File: config.mk
export PLATFORM = asap7
export DESIGN_NAME = uop_sequencer
export DESIGN_NICKNAME = d
export VERILOG_FILES = /design/src/rtl/uop_seq_pkg.sv /design/src/rtl/uop_rom.sv /design/src/rtl/uop_sequencer.sv
export SDC_FILE = /design/constraint.sdc
export NUM_CORES = 1
export LEC_CHECK = 0
export BUFFER_PORTS_ARGS = -buffer_cell BUFx2_ASAP7_75t_R
export CAP_MARGIN = 25
export CORE_UTILIZATION = 58
export CORNER = BC
export CTS_CLUSTER_DIAMETER = 50
export DETAILED_ROUTE_END_ITERATION = 6
export HOLD_SLACK_MARGIN = 2.0
export PLACE_DENSITY = 0.87
export SYNTH_ARGS = -nofsm -noshare
export SYNTH_HDL_FRONTEND = slang
export SYNTH_SLANG_ARGS = --single-unit
File: constraint.sdc
# times in ps, capacitances in fF
create_clock -name CLK -period 487 [get_ports CLK]
set_input_delay 0 -clock CLK [delete_from_list [all_inputs] [get_ports CLK]]
set_output_delay 0 -clock CLK [all_outputs]
set_load 1 [all_outputs]
File: src/rtl/uop_seq_pkg.sv
// uop_seq_pkg: shared constants for the micro-op sequencer.
//   - micro-op bit indices driven by the fixed fetch sequence and memory ops
//   - opcode constants understood by the dispatch table
//   - FSM state encoding, microcode word layout and condition encodings
//   - helpers to build ROM words and to expand a word into the 49-bit vector
package uop_seq_pkg;

    localparam int UOP_W = 49;

    localparam logic [5:0] UOP_DREAD  = 6'd0;
    localparam logic [5:0] UOP_IREAD  = 6'd1;
    localparam logic [5:0] UOP_DWRITE = 6'd10;
    localparam logic [5:0] UOP_PCINC  = 6'd26;
    localparam logic [5:0] UOP_ARPC   = 6'd38;
    localparam logic [5:0] UOP_IRDR   = 6'd47;

    localparam logic [7:0] OP_NOP   = 8'h00;
    localparam logic [7:0] OP_LOAD  = 8'h01;
    localparam logic [7:0] OP_STORE = 8'h02;
    localparam logic [7:0] OP_JMPZ  = 8'h20;
    localparam logic [7:0] OP_JMPNZ = 8'h21;
    localparam logic [7:0] OP_END   = 8'hFF;

    typedef logic [2:0] state_t;
    localparam state_t ST_IDLE  = 3'd0;
    localparam state_t ST_F_AR  = 3'd1;
    localparam state_t ST_F_RD  = 3'd2;
    localparam state_t ST_F_IR  = 3'd3;
    localparam state_t ST_F_INC = 3'd4;
    localparam state_t ST_DEC   = 3'd5;
    localparam state_t ST_EXEC  = 3'd6;
    localparam state_t ST_HALT  = 3'd7;

    // ROM word: {uop_idx[5:0], nop, last, cond[1:0]}
    localparam int ROM_W     = 10;
    localparam int W_IDX_HI  = 9;
    localparam int W_IDX_LO  = 4;
    localparam int W_NOP     = 3;
    localparam int W_LAST    = 2;
    localparam int W_COND_HI = 1;
    localparam int W_COND_LO = 0;

    localparam logic [1:0] COND_NONE    = 2'b00;
    localparam logic [1:0] COND_SKIP_NZ = 2'b01;  // skip next word when Z==0
    localparam logic [1:0] COND_SKIP_Z  = 2'b10;  // skip next word when Z==1
    localparam logic [1:0] COND_RSVD    = 2'b11;  // behaves as COND_NONE

    function automatic logic [ROM_W-1:0] mk_word(input logic [5:0] idx, input logic nop,
                                                 input logic last, input logic [1:0] cond);
        return {idx, nop, last, cond};
    endfunction

    function automatic logic [UOP_W-1:0] uop_onehot(input logic [5:0] idx, input logic nop);
        logic [UOP_W-1:0] v;
        v = '0;
        if (!nop && (idx <= 6'd48)) begin
            v = {{(UOP_W-1){1'b0}}, 1'b1} << idx;
        end
        return v;
    endfunction

    // Memory micro-ops are stretched by the wait-state counter.
    function automatic logic is_mem_uop(input logic [5:0] idx, input logic nop);
        return !nop && ((idx == UOP_DREAD) || (idx == UOP_IREAD) || (idx == UOP_DWRITE));
    endfunction

endpackage

File: src/rtl/uop_rom.sv
// uop_rom: combinational opcode dispatch table and 64x10 microcode ROM.
//   op_i    opcode to dispatch
//   upc_i   microcode address to read
//   base_o  first microcode address of op_i
//   valid_o op_i has an entry in the dispatch table (OP_END has none)
//   word_o  ROM word at upc_i
// Unprogrammed words read back as a no-op that returns to fetch.
module uop_rom
    import uop_seq_pkg::*;
#(
    parameter int UPC_W = 6,
    parameter int OP_W  = 8
) (
    input  logic [OP_W-1:0]  op_i,
    input  logic [UPC_W-1:0] upc_i,
    output logic [UPC_W-1:0] base_o,
    output logic             valid_o,
    output logic [ROM_W-1:0] word_o
);

    always_comb begin
        base_o  = '0;
        valid_o = 1'b0;
        case (op_i)
            OP_W'(OP_NOP):   begin base_o = UPC_W'(0);  valid_o = 1'b1; end
            OP_W'(OP_LOAD):  begin base_o = UPC_W'(4);  valid_o = 1'b1; end
            OP_W'(OP_STORE): begin base_o = UPC_W'(8);  valid_o = 1'b1; end
            OP_W'(OP_JMPZ):  begin base_o = UPC_W'(12); valid_o = 1'b1; end
            OP_W'(OP_JMPNZ): begin base_o = UPC_W'(16); valid_o = 1'b1; end
            default:         begin base_o = '0;         valid_o = 1'b0; end
        endcase
    end

    always_comb begin
        word_o = mk_word(6'd0, 1'b1, 1'b1, COND_NONE);
        case (upc_i)
            // OP_NOP: two idle words
            UPC_W'(0):  word_o = mk_word(6'd0,       1'b1, 1'b0, COND_NONE);
            UPC_W'(1):  word_o = mk_word(6'd0,       1'b1, 1'b1, COND_NONE);
            // OP_LOAD: the data read may skip the following word when Z==0
            UPC_W'(4):  word_o = mk_word(6'd5,       1'b0, 1'b0, COND_NONE);
            UPC_W'(5):  word_o = mk_word(UOP_DREAD,  1'b0, 1'b0, COND_SKIP_NZ);
            UPC_W'(6):  word_o = mk_word(6'd20,      1'b0, 1'b0, COND_NONE);
            UPC_W'(7):  word_o = mk_word(6'd21,      1'b0, 1'b1, COND_NONE);
            // OP_STORE: skip on a last word has no effect
            UPC_W'(8):  word_o = mk_word(UOP_DWRITE, 1'b0, 1'b0, COND_NONE);
            UPC_W'(9):  word_o = mk_word(6'd33,      1'b0, 1'b1, COND_SKIP_Z);
            // OP_JMPZ: PCINC is skipped when Z==1
            UPC_W'(12): word_o = mk_word(6'd3,       1'b0, 1'b0, COND_SKIP_Z);
            UPC_W'(13): word_o = mk_word(UOP_PCINC,  1'b0, 1'b0, COND_NONE);
            UPC_W'(14): word_o = mk_word(6'd48,      1'b0, 1'b1, COND_NONE);
            // OP_JMPNZ: index 50 is out of range and issues nothing
            UPC_W'(16): word_o = mk_word(6'd4,       1'b0, 1'b0, COND_SKIP_NZ);
            UPC_W'(17): word_o = mk_word(6'd7,       1'b0, 1'b0, COND_NONE);
            UPC_W'(18): word_o = mk_word(6'd50,      1'b0, 1'b0, COND_RSVD);
            UPC_W'(19): word_o = mk_word(6'd9,       1'b0, 1'b1, COND_NONE);
            default:    word_o = mk_word(6'd0,       1'b1, 1'b1, COND_NONE);
        endcase
    end

endmodule

File: src/rtl/uop_sequencer.sv
// uop_sequencer: microprogrammed control sequencer, one micro-op per cycle.
//   CLK, RESET_N   core clock, asynchronous active-low reset
//   START          one-cycle pulse, honoured only in IDLE or HALT
//   STEP           only with SINGLE_STEP_EN defined: advance enable
//   INS            opcode, sampled in DEC
//   Z              ALU zero flag, sampled in the final cycle of each word
//   uOPs           registered one-hot (or zero) micro-op vector
//   BUSY, DONE     registered state flags; ERR sticky undefined-opcode flag
// Optional macro: SINGLE_STEP_EN.
//
// state  | meaning
// IDLE   | waiting for START after reset
// F_AR   | ARPC: address register <- PC
// F_RD   | IREAD held 1+MEM_WAIT cycles
// F_IR   | IRDR: instruction register load
// F_INC  | PCINC
// DEC    | dispatch on INS
// EXEC   | walking microcode ROM
// HALT   | DONE=1, waiting for START
module uop_sequencer
    import uop_seq_pkg::*;
#(
    parameter int MEM_WAIT = 1,
    parameter int UPC_W    = 6,
    parameter int OP_W     = 8
) (
    input  logic             CLK,
    input  logic             RESET_N,
    input  logic             START,
`ifdef SINGLE_STEP_EN
    input  logic             STEP,
`endif
    input  logic [OP_W-1:0]  INS,
    input  logic             Z,
    output logic [48:0]      uOPs,
    output logic             BUSY,
    output logic             DONE,
    output logic             ERR
);

    localparam int WAIT_W = (MEM_WAIT > 0) ? $clog2(MEM_WAIT + 1) : 1;
    localparam logic [WAIT_W-1:0] WAIT_RELOAD = WAIT_W'(MEM_WAIT);

    state_t             state_q, state_d;
    logic [UPC_W-1:0]   upc_q, upc_d;
    logic [WAIT_W-1:0]  wait_q, wait_d;
    logic               err_q, err_d;
    logic               last_q;
    logic [1:0]         cond_q;
    logic [UOP_W-1:0]   uops_q, uops_d;
    logic               busy_q, done_q;

    logic               adv;
    logic               load_fetch, load_word, count_down;
    logic               skip;
    logic [UPC_W-1:0]   disp_base;
    logic               disp_valid;
    logic [ROM_W-1:0]   rom_word;
    logic [5:0]         rom_idx;
    logic               rom_nop;

`ifdef SINGLE_STEP_EN
    assign adv = STEP;
`else
    assign adv = 1'b1;
`endif

    // The ROM is read at the next upc so uOPs can be registered alongside
    // state; last/cond of the word being issued are kept in last_q/cond_q.
    uop_rom #(
        .UPC_W (UPC_W),
        .OP_W  (OP_W)
    ) u_rom (
        .op_i    (INS),
        .upc_i   (upc_d),
        .base_o  (disp_base),
        .valid_o (disp_valid),
        .word_o  (rom_word)
    );

    assign rom_idx = rom_word[W_IDX_HI:W_IDX_LO];
    assign rom_nop = rom_word[W_NOP];
    assign skip    = ((cond_q == COND_SKIP_NZ) && !Z) || ((cond_q == COND_SKIP_Z) && Z);

    always_comb begin
        state_d    = state_q;
        upc_d      = upc_q;
        err_d      = err_q;
        load_fetch = 1'b0;
        load_word  = 1'b0;
        count_down = 1'b0;
        if (adv) begin
            case (state_q)
                ST_IDLE: begin
                    if (START) state_d = ST_F_AR;
                end
                ST_F_AR: begin
                    state_d    = ST_F_RD;
                    load_fetch = 1'b1;
                end
                ST_F_RD: begin
                    if (wait_q != '0) count_down = 1'b1;
                    else              state_d    = ST_F_IR;
                end
                ST_F_IR:  state_d = ST_F_INC;
                ST_F_INC: state_d = ST_DEC;
                ST_DEC: begin
                    if (INS == OP_W'(OP_END)) begin
                        state_d = ST_HALT;
                    end else if (!disp_valid) begin
                        err_d   = 1'b1;
                        state_d = ST_HALT;
                    end else begin
                        upc_d     = disp_base;
                        state_d   = ST_EXEC;
                        load_word = 1'b1;
                    end
                end
                ST_EXEC: begin
                    if (wait_q != '0) begin
                        count_down = 1'b1;
                    end else if (last_q) begin
                        state_d = ST_F_AR;
                    end else begin
                        upc_d     = upc_q + (skip ? UPC_W'(2) : UPC_W'(1));
                        load_word = 1'b1;
                    end
                end
                ST_HALT: begin
                    if (START) begin
                        state_d = ST_F_AR;
                        err_d   = 1'b0;
                    end
                end
                default: state_d = ST_IDLE;
            endcase
        end
    end

    always_comb begin
        wait_d = wait_q;
        if (load_fetch) begin
            wait_d = WAIT_RELOAD;
        end else if (load_word) begin
            wait_d = is_mem_uop(rom_idx, rom_nop) ? WAIT_RELOAD : '0;
        end else if (count_down) begin
            wait_d = wait_q - WAIT_W'(1);
        end
    end

    always_comb begin
        uops_d = '0;
        case (state_d)
            ST_F_AR:  uops_d = uop_onehot(UOP_ARPC,  1'b0);
            ST_F_RD:  uops_d = uop_onehot(UOP_IREAD, 1'b0);
            ST_F_IR:  uops_d = uop_onehot(UOP_IRDR,  1'b0);
            ST_F_INC: uops_d = uop_onehot(UOP_PCINC, 1'b0);
            ST_EXEC:  uops_d = uop_onehot(rom_idx, rom_nop);
            default:  uops_d = '0;
        endcase
    end

    always_ff @(posedge CLK or negedge RESET_N) begin
        if (!RESET_N) begin
            state_q <= ST_IDLE;
            upc_q   <= '0;
            wait_q  <= '0;
            err_q   <= 1'b0;
            last_q  <= 1'b0;
            cond_q  <= COND_NONE;
            uops_q  <= '0;
            busy_q  <= 1'b0;
            done_q  <= 1'b0;
        end else begin
            state_q <= state_d;
            upc_q   <= upc_d;
            wait_q  <= wait_d;
            err_q   <= err_d;
            last_q  <= rom_word[W_LAST];
            cond_q  <= rom_word[W_COND_HI:W_COND_LO];
            uops_q  <= uops_d;
            busy_q  <= (state_d != ST_IDLE) && (state_d != ST_HALT);
            done_q  <= (state_d == ST_HALT);
        end
    end

    assign uOPs = uops_q;
    assign BUSY = busy_q;
    assign DONE = done_q;
    assign ERR  = err_q;

endmodule

Yosys cells after proc, flatten, opt, wreduce, memory -nomap -nowiden
Memory sizes are Yosys's and may differ from the RTL's.
Cells that the tools add are included.
Widths: inputs -> output; s select.

word-level totals
  bits of input ports = 12
  ROM bits = 320
  output and inout bits = 52
  word-level logic and storage cells = 94
  flip-flop bits (word level) = 65
  latch bits = 0
  RAM bits = 0
  memories = 1

memory list
  name             depth  bits a word  rd ports  clocked after Yosys merged registers in  wr ports  RTL line       RTL
  (no name shown)  32     10           1         0                                        0         uop_rom.sv:36  case (upc_i)

cells by class
  div/mod/pow operators = 0
  bitwise logic cells = 0
  mux-type cells = 34
  eq/ne operators = 26
  reduce and logical (&&, ||, !) cells = 20
  $lt $le $gt $ge = 1
  $mul = 0
  $add $sub $neg = 2
  shift operators = 1

operators by type and width
  operator              count
  $pmux 49 s5           1
  $mux 49               1
  $shl 1x6->49 const A  1
  $mux 6                4
  $eq 3x3->1 const B    7
  $pmux 3 s7            1
  $pmux 5 s4            1
  $mux 1                17
  $eq 8x6->1 const B    2
  $eq 3x2->1 const B    4
  $mux 3                4
  $pmux 6 s2            1
  $mux 10               1
  $eq 8x1->1 const B    1
  $eq 8x2->1 const B    1
  $eq 8x8->1 const B    1
  $logic_not 8->1       1
  $add 6x2->6           1
  $eq 3x1->1 const B    2
  $eq 6x1->1 const B    1
  $eq 6x4->1 const B    1
  $le 6x6->1 const B    1
  $logic_not 6->1       1
  $ne 2x2->1 const B    3
  other kinds (15)      25

Depth between registers and ports, before layout
An unclocked memory read counts as a cell.

  depth in word-level cells = 17
  gate-level depth with buffers = 14
  gate-level depth less buffers = 11

Cells and area by module
From an unflattened synthesis, not the netlist that was laid out.

second synthesis, totals
  cell total of the unflattened synthesis = 382
  area, all modules = 52.138 um^2

by module, submodules not included
  module         cells an instance  area an instance (um^2)  sequential area each (um^2)  instances
  uop_sequencer  312                45.329                   24.640                       1
  uop_rom        70                 6.809                    0.000                        1

Worst setup path before layout
No wires, ideal clock.

  path type = register to register
  from = register cond_q[0]
  to = register uops_q[48] (netlist: uOPs[48])
  buffers on the path = 1
  path slack = 173.8 ps
  data arrival time = 298.2 ps
  clock period less this slack = 313.2 ps
  stages on the path, launching flop included = 10
  library setup time = 15.0 ps
  required time = 472.0 ps
  cell sequence = DFFASRHQNx1 -> INVx1 -> OA211x2 -> OA31x2 -> AOI211x1 -> OA211x2 -> AO32x1 -> BUFx6f -> AOI21x1 -> AND5x2

on the way
  longest elaborated chain between the ends = 14
  elaborated cells on any way between the ends = 18
  those cells by class = add/sub: 1; order compare: 1; eq/ne: 2; shift: 1; mux: 7; reduce/logical: 5; memory: 1

ends and longest elaborated chain
  item                                           RTL line              RTL
  from (decl)                                    uop_sequencer.sv:49   logic [1:0] cond_q;
  from (signal assigned)                         uop_sequencer.sv:180  cond_q <= rom_word[W_COND_HI:W_COND_LO];
  $eq 2x1->1 or $eq 2x2->1 (tied branches)       uop_sequencer.sv:83   assign skip = ((cond_q == COND_SKIP_NZ) && !Z) || ((cond_q == COND_SKIP_Z) && Z);
  $logic_and 1x1->1                              uop_sequencer.sv:83
  $logic_or 1x1->1 (*)                           uop_sequencer.sv:83
  $mux 2 (*)                                     uop_sequencer.sv:125  upc_d = upc_q + (skip ? UPC_W'(2) : UPC_W'(1));
  $add 6x2->6 (*)                                uop_sequencer.sv:125
  $mux 6 (*)                                     uop_sequencer.sv:122  end else if (last_q) begin
  $mux 6 (*)                                     uop_sequencer.sv:120  if (wait_q != '0) begin
  $pmux 6 s2 (*)                                 uop_sequencer.sv:93   case (state_q)
  $mem_v2 32x10                                  n/a
  $mux 10 (*)                                    uop_rom.sv:36
  $le 6x6->1 or $logic_not 1->1 (tied branches)  uop_seq_pkg.sv:56     if (!nop && (idx <= 6'd48)) begin
  $logic_and 1x1->1                              uop_seq_pkg.sv:56
  $mux 49 (*)                                    uop_seq_pkg.sv:56
  $pmux 49 s5 (*)                                uop_sequencer.sv:153  case (state_d)
  named net uops_d[48]                           uop_sequencer.sv:50   logic [UOP_W-1:0] uops_q, uops_d;
  to (signal assigned)                           uop_sequencer.sv:181  uops_q <= uops_d;
  to (decl)                                      uop_sequencer.sv:50

The timed path passes the listed nets; every way through them passes the cells marked *.
A chain may end at the register's enable or synchronous reset.

Worst setup path in the final report
  from = register state_q[1]
  to = register uops_q[48] (netlist: uOPs[48])

on the way
  longest elaborated chain between the ends = 8
  elaborated cells on any way between the ends = 28
  those cells by class = order compare: 1; eq/ne: 12; shift: 1; mux: 9; reduce/logical: 4; memory: 1

ends and longest elaborated chain
  item                                           RTL line              RTL
  from (decl)                                    uop_sequencer.sv:44   state_t state_q, state_d;
  from (signal assigned)                         uop_sequencer.sv:175  state_q <= state_d;
  $eq 3x3->1                                     uop_sequencer.sv:93
  $pmux 6 s2                                     uop_sequencer.sv:93
  $mem_v2 32x10                                  n/a
  $mux 10                                        uop_rom.sv:36
  $le 6x6->1 or $logic_not 1->1 (tied branches)  uop_seq_pkg.sv:56
  $logic_and 1x1->1                              uop_seq_pkg.sv:56
  $mux 49                                        uop_seq_pkg.sv:56
  $pmux 49 s5 (*)                                uop_sequencer.sv:153
  named net uops_d[48]                           uop_sequencer.sv:50

Marked as above.

==> metrics.txt <==
outcome=finished, final reports clean; io pins=between 60 and 70; Area Overhead vs Synth=10.8%; FILL cells=around 320; Critical Path Start=state_q[1]$_DFF_PN0_; fmax=between 2000 and 3000 MHz; final hold vios=0; share of cells above drive strength 1=0.322; DR iter-0 viols=about 90; GP Congestion=0.567; Main synth FF type=DFFASRHQNx1; number of buffers created by CTS=5; Pre-antenna DRT Iters=4; Seq cells post-synth=31; Reg2Reg Launch Point=state_q[1]$_DFF_PN0_; Max VDD drop=~0.0035 V; Worst Path Arrival=about 400 ps; Period Utilization, post-route=0.765; port bufs=29; mapped cell area=about 37 µm²; initial core utilization=0.595; Hold Crit Class=input pin to asynchronous set/reset pin; M2 WL=roughly 220 µm; warnings from Yosys=1; post-route setup TNS=0 ps; Vias=approximately 2800; Detailed Route WL=about 720 µm; Worst-path clk slew=between 20 and 25 ps; critical path class=flop to flop; Vias/cell=a little under 7; max-cap viol count=0; Total GRT Usage=0.0890; # diodes=0; Worst Setup End Kind=flop; # setup viols final=0; TritonCTS clock tree=built; core area=approximately 62 µm²; CP endpoint=uOPs[48]$_DFF_PN0_; Routed WL per cell=between 1.5 and 2 µm; vias in the first global route=2571; register area share after synthesis=0.318; max-slew violation count=0; cts repair resizes=0; Syn Inst Count=299; M3 wire length=365 µm; slew margin rel.=0.666; power density over the cells=approximately 15000 nW/µm²; final instance area=just over 40 µm²; fin crit period=373 ps; final core occ=0.659; unrepaired setup endpoints after global routing=false; dpl hpwl=556 µm; most frequent cells in the layout=BUFx2, INVx1, TIELOx1; chip height=approximately 10 µm; R2R Setup Slk=approximately 110 ps; die area=~100 µm²; setup bufs post-CTS=0; most common cell after layout, fill and taps aside=BUFx2; CTS max path bufs=2; M4 wire length=93 µm; clock insertion delay at the later pin of the skew report=37 ps; Final #Nets=between 300 and 400; asr flop ratio synth=1.00; DIE WIDTH=9.98 µm; synthesized area per cell=~0.12 µm²; Crit Path Max Fanout=14; root buf cell=BUFx2; antenna viol nets, final=0; Req. time, crit path=512 ps; CTS sink cnt=31; DR DRC count=0; Worst-Margin Slew=107 ps; total congestion overflow=0; Worst Clk Skew=~3 ps; Leak=between 20 and 25 nW; Yosys cell types=between 40 and 50; row cnt=29; CTS HTree Levels=2; path depth of the worst reg2reg path=8; startpoint types=flop; Post-DP Area=about 40 µm²; pin count of the biggest net entering global routing=32; r2r endpoint=uOPs[48]$_DFF_PN0_; global-route wire length before repair=1160 µm
==> synthesized netlist by cell type, types with 3 or more instances <==
cell	instances	area share
AO22x1	4	0.014
BUFx6f	3	0.012
DFFASRHQNx1	31	0.32
AND4x1	10	0.028
NOR3x1	3	0.013
OR4x1	7	0.019
AO21x1	13	0.031
OA211x2	8	0.025
AND3x1	21	0.050
NOR2x1	4	0.0095
NAND2x1	13	0.031
OAI21x1	3	0.0095
BUFx2	41	0.081
AO31x2	3	0.019
AND3x2	4	0.011
INVx2	5	0.0079
OR5x1	3	0.0095
AO32x1	9	0.028
OR3x1	12	0.028
OA21x2	14	0.039
AND2x2	18	0.043
INVx1	37	0.044
==> stage by stage <==
| step | std cells | worst slack (ps) | hold WS, ps | total power, mW |
|---|---|---|---|---|
| finish | 415 | 114 | 6.90 | 0.605 |
| global route | 415 | 107 | 7.35 | 0.626 |
| CTS | 415 | 120 | 6.78 | 0.601 |
| detailed placement | 402 | 123 | 19.7 | 0.533 |
| global placement | 402 | 131 | 19.4 | 0.530 |
| floorplan | 362 | 174 | -16.9 | 0.516 |
==> worst min path at each step <==
stage / start / to / slack, ps / cells after the start
after floorplan: RESET_N / BUSY$_DFF_PN0_ / -17 / 0
after global routing: START / state_q[1]$_DFF_PN0_ / 7 / 5
final: RESET_N / uOPs[3]$_DFF_PN0_ / 7 / 4
after CTS: START / state_q[1]$_DFF_PN0_ / 7 / 5
after detailed placement: RESET_N / uOPs[3]$_DFF_PN0_ / 20 / 1
after global placement: RESET_N / uOPs[3]$_DFF_PN0_ / 19 / 1
==> final cells by class <==
type,count,area [µm²],area share
multi-input cells,173,19.2,0.468
flip-flops and latches,31,11.8,0.287
tie cells,65,2.84,0.0694
repair buffers,34,2.48,0.0605
inverters,46,2.25,0.0548
well taps,58,1.69,0.0413
clock buffers,7,0.714,0.0174
clock inverters,1,0.0875,0.00213
==> cell families after synthesis <==
kind of cell,share of synthesized area
AOI/OAI and AO/OA,0.229
other,0.00237
DFF,0.318
buffers and inverters,0.161
and+or+nand+nor,0.272
xor gates and xnor gates,0.0174
==> per-layer routing <==
layer / track usage / part of all wire
M4: 0.0255 / 0.13
M7: 0 / 0
M3: 0.191 / 0.51
M6: 0 / 0
M5: 0.0334 / 0.056
M2: 0.182 / 0.30
==> critical path: stages (launching register included) <==
cell and delay (ps):
DFFASRHQNx1 79, INVx2 27, AND3x4 28, OA31x2 26, AOI211x1 46, OA211x2 58, AO32x1 39, AOI21x1 23
AND5x2 32
==> power by group <==
group | leakage [nW] | internal [mW] | total, mW | switching (mW)
logic | 16.9 | 0.172 | 0.386 | 0.214
registers | 3.28 | 0.109 | 0.152 | 0.0427
clock network | 0.587 | 0.0334 | 0.0673 | 0.0339
==> flip-flops by register name (all words and copies together) (netlist names) <==
| name | flops |
|---|---|
| wait_q | 1 |
| uOPs | 15 |
| last_q | 1 |
| upc_q | 6 |
| BUSY | 1 |
| DONE | 1 |
| state_q | 3 |
| cond_q | 2 |
| ERR | 1 |
==> what timing repair did <==
item	4_1_cts	5_1_grt
hold buffers	5	0
endpoints found under the setup margin	0	0
endpoints found under the hold margin	34	0
Power figures use the tool's default switching activity.
